--- src/rtl/imem_loader.sv ---
// imem_loader: streams 32-bit instruction words from a host over valid/ready
// and writes them little-endian, one byte per cycle, into the byte-addressed
// instruction memory. busy holds the core off until the image is in place.
module imem_loader #(
  parameter int MEM_BYTES = 32,
  parameter int ADDR_W    = 5
) (
  input  logic              clk,
  input  logic              reset,
  input  logic              start,
  input  logic [ADDR_W-1:0] num_words,
  input  logic              in_valid,
  input  logic [31:0]       in_data,
  output logic              in_ready,
  output logic              mem_we,
  output logic [ADDR_W-1:0] mem_addr,
  output logic [7:0]        mem_wdata,
  output logic              busy,
  output logic              done,
  output logic [ADDR_W-1:0] words_loaded
);

  localparam logic [1:0] S_IDLE   = 2'd0;
  localparam logic [1:0] S_ACCEPT = 2'd1;
  localparam logic [1:0] S_WRITE  = 2'd2;
  localparam logic [1:0] S_DONE   = 2'd3;

  localparam logic [ADDR_W-1:0] MAX_WORDS = ADDR_W'(MEM_BYTES / 4);

  logic [1:0]        state;
  logic [ADDR_W-1:0] target;
  logic [ADDR_W-1:0] base_addr;
  logic [31:0]       word_q;
  logic [1:0]        byte_idx;

  logic [ADDR_W-1:0] start_target;
  logic [ADDR_W-1:0] wl_next;
  logic [7:0]        next_byte;

  // Clamped load length, next word count, and the byte following byte_idx
  always_comb begin
    start_target = (num_words > MAX_WORDS) ? MAX_WORDS : num_words;
    wl_next      = words_loaded + ADDR_W'(1);
    next_byte    = word_q[7:0];
    case (byte_idx)
      2'd0:    next_byte = word_q[15:8];
      2'd1:    next_byte = word_q[23:16];
      2'd2:    next_byte = word_q[31:24];
      default: next_byte = word_q[7:0];
    endcase
  end

  // Load FSM; byte 0 is issued on the handshake edge so writes start at T+1
  always_ff @(posedge clk) begin
    if (reset) begin
      state        <= S_IDLE;
      target       <= '0;
      base_addr    <= '0;
      word_q       <= '0;
      byte_idx     <= '0;
      in_ready     <= 1'b0;
      mem_we       <= 1'b0;
      mem_addr     <= '0;
      mem_wdata    <= '0;
      busy         <= 1'b0;
      done         <= 1'b0;
      words_loaded <= '0;
    end else begin
      case (state)
        S_IDLE, S_DONE: begin
          mem_we <= 1'b0;
          if (start) begin
            target       <= start_target;
            base_addr    <= '0;
            words_loaded <= '0;
            if (start_target == '0) begin
              state <= S_DONE;
              done  <= 1'b1;
            end else begin
              state    <= S_ACCEPT;
              done     <= 1'b0;
              busy     <= 1'b1;
              in_ready <= 1'b1;
            end
          end
        end
        S_ACCEPT: begin
          mem_we <= 1'b0;
          if (in_valid && in_ready) begin
            word_q    <= in_data;
            in_ready  <= 1'b0;
            byte_idx  <= 2'd0;
            state     <= S_WRITE;
            mem_we    <= 1'b1;
            mem_addr  <= base_addr;
            mem_wdata <= in_data[7:0];
          end
        end
        S_WRITE: begin
          if (byte_idx != 2'd3) begin
            mem_we    <= 1'b1;
            mem_addr  <= mem_addr + ADDR_W'(1);
            mem_wdata <= next_byte;
            byte_idx  <= byte_idx + 2'd1;
          end else begin
            mem_we       <= 1'b0;
            words_loaded <= wl_next;
            base_addr    <= base_addr + ADDR_W'(4);
            if (wl_next == target) begin
              state <= S_DONE;
              busy  <= 1'b0;
              done  <= 1'b1;
            end else begin
              state    <= S_ACCEPT;
              in_ready <= 1'b1;
            end
          end
        end
        default: state <= S_IDLE;
      endcase
    end
  end

endmodule

--- config.mk ---
export PLATFORM = ihp-sg13g2
export DESIGN_NAME = imem_loader
export DESIGN_NICKNAME = d
export VERILOG_FILES = /design/src/rtl/imem_loader.sv
export SDC_FILE = /design/constraint.sdc
export NUM_CORES = 1
export LEC_CHECK = 0
export BUFFER_PORTS_ARGS = -buffer_cell sg13g2_buf_4
export CORE_ASPECT_RATIO = 0.6
export CORE_MARGIN = 24
export CORE_UTILIZATION = 55
export CTS_BUF_LIST = sg13g2_buf_2 sg13g2_buf_4 sg13g2_buf_8
export DETAILED_ROUTE_END_ITERATION = 12
export PLACE_DENSITY = 0.88
export SYNTH_ARGS = -nofsm -noshare
export SYNTH_HDL_FRONTEND = slang
export SYNTH_SLANG_ARGS = --single-unit
--- constraint.sdc ---
create_clock -name clk -period 1.8 [get_ports clk]
set_input_delay 0.36 -clock clk [delete_from_list [all_inputs] [get_ports clk]]
set_output_delay 0.36 -clock clk [all_outputs]
set_load 0.1 [all_outputs]
==> run summary, run 1 <==
outcome = finished, violations left
violated checks = max-fanout violations
final setup skew = 0.00808 ns
ys flop type = dfrbpq_1
first-pass GRT wire length = 20300 µm
vias in the first global route = 3132
Routed WL per cell = 24.7 µm
ratio of cells with drive above 1 in the final layout = 15.3%
top cell type's share of synthesized area = 52.8%
total global-route track usage = 7.77%
required time of the critical path = 1.99 ns
Multi-input gate area = 2600 µm²
internal power = 0.00332 W
MaxCap Viol Count = 0
Synth Register Bits = 65
sw power = 0.00136 W
Metal4 wire len = 794 µm
die area = 23600 µm²
Core Util, Final = 77.6%
CP Launch Type = flop
Die H = 129 µm
Placer Congestion = 0.519
clock slew at reported path FFs = 0.03 ns
Cell variety after synth = 29
Syn Inst Count = 362
Die X = 183 µm
post-CTS setup buffers = 0
Worst Hold Class = in2reg
Final WS setup = 0.353 ns
Syn-to-layout area delta = 31.4%
overall power = 0.00468 W
CORE AREA = 10200 µm²
RSZ-0062 raised after global routing = no
final setup violating endpoints = 0
syn avg cell area = 16.6 µm²
H-tree Lvls = 4
register share of total power = 49.5%
DP Worst Slack = 0.211 ns
clock period minus worst slack = 1.45 ns
Pleak = 192 nW
vias = 3031
Gate power share = 26.5%
initial antenna violation count = 0
worst skew pair latency = 0.33 ns
biggest area consumer among synthesized cells = dfrbpq_1
TritonRoute pass-1 iters = 4
Post-DP HPWL = 10300 µm
Worst R2R Path Depth = 5
routed length on Metal2 = 6300 µm
sequential area share after synthesis = 52.8%
Detailed Route Iter0 Violations = 198
Metal3 wire len = 6030 µm
Storage cell area = 3180 µm²
YS warnings = 1
site row count = 20
Worst Path Max Fanout = 7
CTS Buf Count = 17
Slew @ Worst Pin = 0.258 ns
power per standard cell area = 591 nW/µm²
CTS root buffer = buf_4
hold buffers post-CTS = 0
WS Path Type = reg2reg
CTS tree = built
Slew Limit Fails = 0
tap cells = 0
Fin Setup TNS = 0 ns
number of vias per cell = 5.71
top cells by area, synth = dfrbpq_1 (53%), nand2_1 (9.5%), a21oi_1 (7.8%), mux4_1 (5.1%), nor2_1 (3.6%)
peak supply drop = 5150 µV
CTS max path bufs = 2
CP Data Arrival Time = 1.63 ns
max-fanout violation count = 1
Final Hold Vio Count = 0
CP Capture Type = flop
port bufs = 62
hold depth = 2
Achievable Freq = 691 MHz
pin count of the biggest net entering global routing = 17
CTS resizes = 0
slew margin rel. = 89.7%
# IOs = 63
# diodes = 0
nets@finish = 559
Initial Utilization = 59.1%
final period utilization = 80.4%
Switching Fraction = 29.1%
gr ovfl total = 0
clock share of power = 24.0%
CTS sink count = 65
DRC violations left = 0
final WL = 13100 µm
Synth Cell Area = 6030 µm²
Routed Antenna Nets = 0
fill cell count = 435
[worst max-delay path: stages (launching register included)]
cell and delay (ns):
dfrbpq_1 0.33, nand2_1 0.25, nand2_1 0.21, nand2_1 0.18, buf_1 0.17, a221oi_1 0.17
[Yosys cell counts, drive strengths merged, types with 2 or more instances]
| library cell | number |
|---|---|
| a221oi | 12 |
| inv | 6 |
| o21ai | 14 |
| a21o | 2 |
| nor2b | 7 |
| nand2 | 79 |
| and2 | 14 |
| nand3b | 2 |
| xnor2 | 2 |
| nand4 | 3 |
| a22oi | 3 |
| mux4 | 8 |
| buf | 24 |
| nand2b | 2 |
| xor2 | 5 |
| dfrbpq | 65 |
| nand3 | 8 |
| nor2 | 30 |
| a21oi | 52 |
| or2 | 5 |
| nor3 | 15 |
[placed cells by master (no fill, tap or decap), drive strengths merged, types with 7 or more instances in the layout]
cell type  instances
nor3              15
o21ai             14
inv               21
dfrbpq            65
a21oi             52
and2              14
a221oi            12
nand2             79
nand3              8
mux4               8
tiehi             65
nor2              30
buf              114
nor2b              7
[metal layers]
metal   up-vias  part of all wire (%)  GRT usage, %
Metal1     1564                     -             -
Metal2     1344                    48          19.1
Metal3      123                    46          12.5
Metal4        0                   6.0         0.414
Metal5        -                     0             0
[final timing paths]
| path | from | end | slack, ns |
|---|---|---|---|
| setup / recovery | byte_idx[1]$_SDFFE_PP0P_ | mem_addr[4]$_SDFFE_PP0P_ | 0.35 |
| hold / removal | reset | word_q[16]$_SDFFE_PP0P_ | 0.19 |
| setup reg to reg | byte_idx[1]$_SDFFE_PP0P_ | mem_addr[4]$_SDFFE_PP0P_ | 0.35 |
| hold reg to reg | word_q[26]$_SDFFE_PP0P_ | word_q[26]$_SDFFE_PP0P_ | 0.30 |
[power by group through the flow]
stage | clock network (W) | logic [W] | registers [W]
6_report | 0.00112 | 0.00124 | 0.00232
3_3_place_gp | 0 | 0.00119 | 0.00233
4_1_cts | 0.00114 | 0.00123 | 0.00232
2_1_floorplan | 0 | 0.000525 | 0.00268
5_1_grt | 0.00120 | 0.00133 | 0.00234
3_5_place_dp | 0 | 0.00123 | 0.00234
[state kept, by name, indices dropped and copies added, names as in the netlist]
register      cells
word_q           32
mem_wdata         8
mem_addr          5
words_loaded      5
target            4
base_addr         3
byte_idx          2
state             2
busy              1
done              1
in_ready          1
mem_we            1
[area by class of cell]
class	instances	share of cell area, %
Inverter	6	0.413
Sequential cell	65	40.2
Clock inverter	15	1.03
Timing Repair Buffer	97	14.6
Clock buffer	17	4.95
Tie cell	65	5.96
Multi-Input combinational cell	266	32.8
[cell families (layout without fill, tap and decap cells)]
| logic type | Yosys count | in the layout | synth area share [%] |
|---|---|---|---|
| XOR/XNOR | 7 | 7 | 1.69 |
| multiplexers | 9 | 9 | 5.36 |
| AO/OA/AOI/OAI | 83 | 83 | 13.8 |
| other | 1 | 65 | 0.120 |
| AND/OR/NAND/NOR | 167 | 167 | 22.3 |
| buffers and inverters | 30 | 135 | 3.91 |
| flip-flops | 65 | 65 | 52.8 |
[through the flow]
stage	std cells	cell area, µm²	hold slack (ns)
2_1_floorplan	426	6490	0.277
3_3_place_gp	499	7440	0.285
3_5_place_dp	499	7440	0.288
4_1_cts	531	7920	0.179
5_1_grt	531	7920	0.164
6_report	531	7920	0.187
No activity file was read; power rests on OpenSTA's default activity.
==> run 2, diff against run 1 <==
Settings changed: ABC_AREA set to 1, PLACE_DENSITY 0.88 to 0.89.
Clock period 1.8 ns to 1.47 ns, I/O delays scaled along.
==> run 2 against run 1 <==
  * Largest power group unchanged
  * The flow still finishes with violations (max-fanout violations)
  * Largest cell class unchanged
  * Critical path type unchanged
  * Clock power is 24% higher
  * Cell count increased by 3.0%
  * Non-clock buffer count up 2
  * First-iteration DRC count fell by 4.5%
==> run summary, run 2 <==
DRC violations left = 0 (unchanged)
nets@finish = 575 (was 559)
worst skew pair latency = 0.33 ns (about the same)
hold buffers post-CTS = 0 (unchanged)
RSZ-0062 raised after global routing = no (unchanged)
Cell variety after synth = 22 (was 29)
# diodes = 0 (unchanged)
Worst path slowest cell = dfrbpq_1 (unchanged)
CTS resizes = 0 (unchanged)
sequential area share after synthesis = 55.7% (was 52.8%)
CP Launch Type = flop (unchanged)
GR Util Metal3 = 13.6% (was 12.5%)
CTS tree = built (unchanged)
violated checks = max-fanout violations (unchanged)
Final Hold Vio Count = 0 (unchanged)
CORE AREA = 9940 µm² (was 10200 µm²)
Synth Cell Area = 5720 µm² (was 6030 µm²)
Worst Path Max Fanout = 7 (unchanged)
slew margin rel. = 85.8% (was 89.7%)
final setup skew = 0.00429 ns (was 0.00808 ns)
WS Path Type = reg2reg (unchanged)
most common library cell in the layout ignoring fill and taps = inv_1 (was nand2_1)
Initial Utilization = 57.5% (was 59.1%)
die area = 22800 µm² (was 23600 µm²)
Metal3 wire len = 5990 µm (was 6030 µm)
vias = 3053 (was 3031)
Slew @ Worst Pin = 0.356 ns (was 0.258 ns)
final period utilization = 87.2% (was 80.4%)
first-pass GRT wire length = 20300 µm (about the same)
commonest non-fill, non-tap cells in the layout = inv_1 (70), a21oi_1 (68), dfrbpq_1 (65), tiehi (65), buf_4 (63) (was nand2_1 (79), dfrbpq_1 (65), tiehi (65))
CTS root buffer = buf_4 (unchanged)
peak supply drop = 9450 µV (was 5150 µV)
overall power = 0.00548 W (was 0.00468 W)
final WL = 13100 µm (about the same)
port bufs = 62 (unchanged)
Largest regs = word_q (32), mem_wdata (8) (unchanged)
Slew Limit Fails = 0 (unchanged)
Top reg by flops = word_q (unchanged)
total global-route track usage = 8.02% (was 7.77%)
Placer Congestion = 0.483 (was 0.519)
Metal4 Use GR = 0.0600% (was 0.414%)
Syn Inst Count = 370 (was 362)
Achievable Freq = 780 MHz (was 691 MHz)
CTS max path bufs = 2 (unchanged)
required time of the critical path = 1.68 ns (was 1.99 ns)
CTS sink count = 65 (unchanged)
Die X = 180 µm (was 183 µm)
Post-DP HPWL = 9760 µm (was 10300 µm)
initial antenna violation count = 0 (unchanged)
max incr delay on CP = 0.27 ns (was 0.33 ns)
CP delay by family, top = simple AND/OR/NAND/NOR gates (unchanged)
ratio of cells with drive above 1 in the final layout = 17.6% (was 15.3%)
Fin Setup TNS = 0 ns (unchanged)
CTS Buf Count = 17 (unchanged)
tap cells = 0 (unchanged)
Pleak = 193 nW (was 192 nW)
outcome = finished, violations left (unchanged)
Buf+Inv Stages, Crit Path = 0 (was 1)
clock period minus worst slack = 1.28 ns (was 1.45 ns)
site row count = 20 (unchanged)
Routed Antenna Nets = 0 (unchanged)
syn avg cell area = 15.5 µm² (was 16.6 µm²)
H-tree Lvls = 4 (unchanged)
Syn-to-layout area delta = 35.0% (was 31.4%)
Die H = 127 µm (was 129 µm)
max-fanout violation count = 1 (unchanged)
Routed WL per cell = 23.9 µm (was 24.7 µm)
vias in the first global route = 3081 (was 3132)
Detailed Route Iter0 Violations = 189 (was 198)
list of most frequent post-synthesis cells = a21oi_1 (68), dfrbpq_1 (65), inv_1 (55) (was nand2_1 (79), dfrbpq_1 (65), a21oi_1 (52))
Worst Hold Class = in2reg (unchanged)
biggest area consumer among synthesized cells = dfrbpq_1 (unchanged)
CP Data Arrival Time = 1.49 ns (was 1.63 ns)
MaxCap Viol Count = 0 (unchanged)
Metal4 wire len = 506 µm (was 794 µm)
routed length on Metal2 = 6510 µm (was 6300 µm)
power per standard cell area = 710 nW/µm² (was 591 nW/µm²)
GR Util Metal2 = 19.0% (was 19.1%)
# IOs = 63 (unchanged)
YS warnings = 1 (unchanged)
GRT busiest layer = Metal2 (unchanged)
top cell type's share of synthesized area = 55.7% (was 52.8%)
ys flop type = dfrbpq_1 (unchanged)
CP Capture Type = flop (unchanged)
clock slew at reported path FFs = 0.03 ns (about the same)
crit-path cells = nand2_2 -> nor2_1 -> nand2_1 -> nand2_1 -> nand2_1 -> nor2_1 -> nand3_1 -> o21ai_1 -> nor2_1 -> nor2b_1 (was nand2_1 -> nand2_1 -> nand2_1 -> buf_1 -> a221oi_1)
Largest register FFs = 32 (unchanged)
Synth Register Bits = 65 (unchanged)
number of vias per cell = 5.58 (was 5.71)
pin count of the biggest net entering global routing = 17 (unchanged)
top cells by area, synth = dfrbpq_1 (56%), a21oi_1 (11%), o21ai_1 (7.8%), inv_1 (5.2%), a22oi_1 (4.0%) (was dfrbpq_1 (53%), nand2_1 (9.5%), a21oi_1 (7.8%), mux4_1 (5.1%), nor2_1 (3.6%))
final setup violating endpoints = 0 (unchanged)
gr ovfl total = 0 (unchanged)
count leader, synth = a21oi_1 (was nand2_1)
post-CTS setup buffers = 0 (unchanged)
TritonRoute pass-1 iters = 4 (unchanged)
==> run 2: cell types whose count changed after synthesis, moves of 8 or more <==
cell,before,now
nand2_1,79,29
inv_1,6,55
o21ai_1,14,49
a22oi_1,3,21
a21oi_1,52,68
and2_1,14,0
a221oi_1,12,0
nor3_1,15,5
mux4_1,8,0
nor2_1,30,22
==> run 2: cells by family after synthesis <==
kind of cell | share of synthesized area [%]
AOI/OAI and AO/OA | 24.1
other | 0.127
and+or+nand+nor | 11.4
buffers and inverters | 8.22
DFF | 55.7
xor gates and xnor gates | 0.508
==> run 2: path summary, 6_finish.rpt <==
check / from / depth (start not counted) / endpoint / slack [ns]
worst min register to register: base_addr[3]$_SDFFE_PP0P_ / 2 / base_addr[3]$_SDFFE_PP0P_ / 0.31
worst max register to register: words_loaded[0]$_SDFFE_PP0P_ / 10 / state[1]$_SDFFE_PP0P_ / 0.19
worst max-delay path: words_loaded[0]$_SDFFE_PP0P_ / 10 / state[1]$_SDFFE_PP0P_ / 0.19
worst min-delay path: reset / 2 / target[0]$_SDFFE_PP0P_ / 0.12
==> run 2: per-stage QoR <==
step	setup slack (ns)	std cells	hold slack, ns	util [%]	area (µm²)
2_1_floorplan	0.0394	434	0.276	-	6180
3_3_place_gp	0.237	515	0.293	72.9	7240
3_5_place_dp	0.177	515	0.301	72.9	7240
4_1_cts	0.214	547	0.106	77.6	7720
5_1_grt	0.0286	547	0.0865	77.6	7720
6_report	0.188	547	0.120	77.6	7720
==> run 2: cell type report <==
type	count	area (µm²)
Clock buffer	17	392
Clock inverter	15	81.6
Fill cell	416	2220
Inverter	59	336
Multi-Input combinational cell	227	2060
Sequential cell	65	3180
Tie cell	65	472
Timing Repair Buffer	99	1200
==> run 2: routing by layer <==
layer / up-vias / share of wire [%]
Metal1: 1571 / -
Metal2: 1383 / 50
Metal3: 93 / 46
Metal4: 6 / 3.9
Metal5: - / 0.45
==> run 2: report_power, final <==
part | switching (W) | internal [W]
clock network | 0.000540 | 0.000849
logic | 0.000906 | 0.000369
registers | 0.000106 | 0.00271
total | 0.00155 | 0.00392
==> run 3, diff against run 2 <==
Settings changed: ABC_AREA 1 to unset, PLACE_DENSITY 0.89 to 0.88.
==> run 3 against run 2 <==
  * The run still ends with max-fanout violations unresolved
  * Non-clock buffer count increased by 5
  * Flip-flop and latch count unchanged
  * Setup slack got worse by 0.026 ns
  * Combinational power increased by 20%
  * Total power rose by 5.0%
  * Maximum frequency fell by 2.0%
  * Global-route usage is 0.14 points lower
  * Cell count shrank 1.6%
  * Clock power barely moved
  * Register-to-register slack lost 0.03 ns
  * Sequential share of layout area shrank 1.3 points
==> run summary, run 3 (synthesized netlist as in run 1, its figures left out) <==
vias = 3079 (was 3053)
total global-route track usage = 7.88% (was 8.02%)
crit-path cells = buf_1 -> xnor2_1 -> and2_1 -> nor2_1 -> o21ai_1 -> a21oi_1 (was nand2_2 -> nor2_1 -> nand2_1 -> nand2_1 -> nand2_1 -> nor2_1 -> nand3_1 -> o21ai_1 -> nor2_1 -> nor2b_1)
Core Util, Final = 78.2% (was 77.6%)
Placed Area = 7500 µm² (was 7240 µm²)
max-fanout violation count = 1 (unchanged)
Detailed Route Iter0 Violations = 215 (was 189)
site row count = 20 (unchanged)
post-CTS setup buffers = 0 (unchanged)
CTS tree = built (unchanged)
CP Capture Type = flop (unchanged)
reg2reg start = state[0]$_SDFFE_PP0P_ (was words_loaded[0]$_SDFFE_PP0P_)
CTS sink count = 65 (unchanged)
tap cells = 0 (unchanged)
hold depth = 2 (unchanged)
clock share of power = 23.9% (was 25.4%)
die area = 23600 µm² (was 22800 µm²)
Initial Utilization = 59.1% (was 57.5%)
Slew Limit Fails = 0 (unchanged)
clock slew at reported path FFs = 0.03 ns (about the same)
Placer Congestion = 0.515 (was 0.483)
Routed WL per cell = 24.9 µm (was 23.9 µm)
WP depth = 6 (was 10)
CP delay by family, top = simple AND/OR/NAND/NOR gates (unchanged)
vias in the first global route = 3189 (was 3081)
Die H = 129 µm (was 127 µm)
violated checks = max-fanout violations (unchanged)
Worst path slowest cell = dfrbpq_1 (unchanged)
Worst R2R Path Depth = 6 (was 10)
r2r setup slk = 0.16 ns (was 0.19 ns)
hold buffers post-CTS = 0 (unchanged)
slew margin rel. = 89.3% (was 85.8%)
RSZ-0062 raised after global routing = no (unchanged)
Storage cell area = 3180 µm² (unchanged)
Slew @ Worst Pin = 0.269 ns (was 0.356 ns)
CTS resizes = 0 (unchanged)
r2r endpoint = words_loaded[1]$_SDFFE_PP0P_ (was state[1]$_SDFFE_PP0P_)
Buf+Inv Stages, Crit Path = 1 (was 0)
final setup violating endpoints = 0 (unchanged)
Post-DP HPWL = 10500 µm (was 9760 µm)
power per standard cell area = 721 nW/µm² (was 710 nW/µm²)
clock period minus worst slack = 1.31 ns (was 1.28 ns)
first-pass GRT wire length = 20800 µm (was 20300 µm)
CTS root buffer = buf_4 (unchanged)
peak supply drop = 6190 µV (was 9450 µV)
Worst Hold Class = in2reg (unchanged)
Fin Setup TNS = 0 ns (unchanged)
max incr delay on CP = 0.27 ns (about the same)
DRC violations left = 0 (unchanged)
most common library cell in the layout ignoring fill and taps = nand2_1 (was inv_1)
gr ovfl total = 0 (unchanged)
Pleak = 199 nW (was 193 nW)
port bufs = 62 (unchanged)
Multi-input gate area = 2600 µm² (was 2060 µm²)
WHS Endpoint = byte_idx[1]$_SDFFE_PP0P_ (was target[0]$_SDFFE_PP0P_)
Die X = 183 µm (was 180 µm)
# diodes = 0 (unchanged)
H-tree Lvls = 4 (unchanged)
commonest non-fill, non-tap cells in the layout = nand2_1 (79), dfrbpq_1 (65), tiehi (65) (was inv_1 (70), a21oi_1 (68), dfrbpq_1 (65), tiehi (65), buf_4 (63))
Syn-to-layout area delta = 32.3% (was 35.0%)
final period utilization = 88.9% (was 87.2%)
Routed Antenna Nets = 0 (unchanged)
CORE AREA = 10200 µm² (was 9940 µm²)
Final Hold Vio Count = 0 (unchanged)
sw power = 0.00167 W (was 0.00155 W)
outcome = finished, violations left (unchanged)
MaxCap Viol Count = 0 (unchanged)
initial antenna violation count = 0 (unchanged)
fill cell count = 393 (was 416)
CP Launch Type = flop (unchanged)
final setup skew = 0.00231 ns (was 0.00429 ns)
nets@finish = 566 (was 575)
ratio of cells with drive above 1 in the final layout = 15.8% (was 17.6%)
required time of the critical path = 1.67 ns (was 1.68 ns)
register share of total power = 49.6% (was 51.3%)
CP Data Arrival Time = 1.51 ns (was 1.49 ns)
internal power = 0.00408 W (was 0.00392 W)
post-route cell area = 7970 µm² (was 7720 µm²)
overall power = 0.00575 W (was 0.00548 W)
Top reg by flops = word_q (unchanged)
# IOs = 63 (unchanged)
Switching Fraction = 29.1% (was 28.3%)
Largest regs = word_q (32), mem_wdata (8) (unchanged)
WS Path Type = reg2reg (unchanged)
number of vias per cell = 5.72 (was 5.58)
Largest register FFs = 32 (unchanged)
pin count of the biggest net entering global routing = 17 (unchanged)
DP Cell Count = 506 (was 515)
CTS Buf Count = 17 (unchanged)
final WL = 13400 µm (was 13100 µm)
Worst Path Max Fanout = 8 (was 7)
CTS max path bufs = 2 (unchanged)
TritonRoute pass-1 iters = 4 (unchanged)
hold_sp = reset (unchanged)
Achievable Freq = 765 MHz (was 780 MHz)
Crit. Startpoint = state[0]$_SDFFE_PP0P_ (was words_loaded[0]$_SDFFE_PP0P_)
Gate power share = 26.6% (was 23.3%)
final std cells w/o fill = 538 (was 547)
worst skew pair latency = 0.33 ns (about the same)
[run 3: cell types whose count changed in the layout (fill, tap and decap cells not counted), sizes merged, moves of 10 or more]
cell,previous run,this run
inv,74,21
nand2,30,79
o21ai,49,14
a22oi,21,3
a21oi,68,52
and2,0,14
a221oi,0,12
nor3,5,15
[run 3: how the worst max path moves through the flow]
stage / endpoint / slack (ns)
detailed placement: word_q[20]$_SDFFE_PP0P_ / 0.15
CTS: words_loaded[1]$_SDFFE_PP0P_ / 0.19
global route: words_loaded[3]$_SDFFE_PP0P_ / 0.02
floorplan: mem_addr[4]$_SDFFE_PP0P_ / 0.05
global placement: mem_wdata[7]$_SDFFE_PP0P_ / 0.22
finish: words_loaded[1]$_SDFFE_PP0P_ / 0.16
[run 3: final cells by class]
type / instances / share of cell area [%]
inverter: 6 / 0.410
sequential: 65 / 39.9
timing repair buffer: 104 / 15.2
clock buffer: 17 / 4.91
clock inverter: 15 / 1.02
multi-input combinational: 266 / 32.6
tie: 65 / 5.92
[run 3: stage by stage]
| step | hold slack [ns] | worst slack [ns] |
|---|---|---|
| detailed placement | 0.289 | 0.150 |
| finish | 0.115 | 0.162 |
| global route | 0.102 | 0.0187 |
| CTS | 0.107 | 0.186 |
| global placement | 0.287 | 0.216 |
| floorplan | 0.277 | 0.0508 |
[run 3: power groups by stage]
stage / clock network (W) / logic, W / registers (W)
floorplan: 0 / 0.000642 / 0.00328
global placement: 0 / 0.00147 / 0.00286
detailed placement: 0 / 0.00151 / 0.00288
CTS: 0.00139 / 0.00152 / 0.00285
global route: 0.00147 / 0.00163 / 0.00287
finish: 0.00137 / 0.00153 / 0.00285
[run 3: worst register-to-register path, delay by kind of cell (launching register included)]
| family | cells | stage delay [ns] |
|---|---|---|
| flip-flops | 1 | 0.27 |
| AND/OR/NAND/NOR | 2 | 0.46 |
| buffers and inverters | 1 | 0.14 |
| XOR/XNOR | 1 | 0.09 |
| AO/OA/AOI/OAI | 2 | 0.22 |
[run 3: layer usage]
metal	vias to the layer above	track usage [%]	wire length [µm]
Metal1	1591	-	-
Metal2	1400	19.0	6630
Metal3	88	13.2	6320
Metal4	0	0.0197	461
Metal5	-	0	0
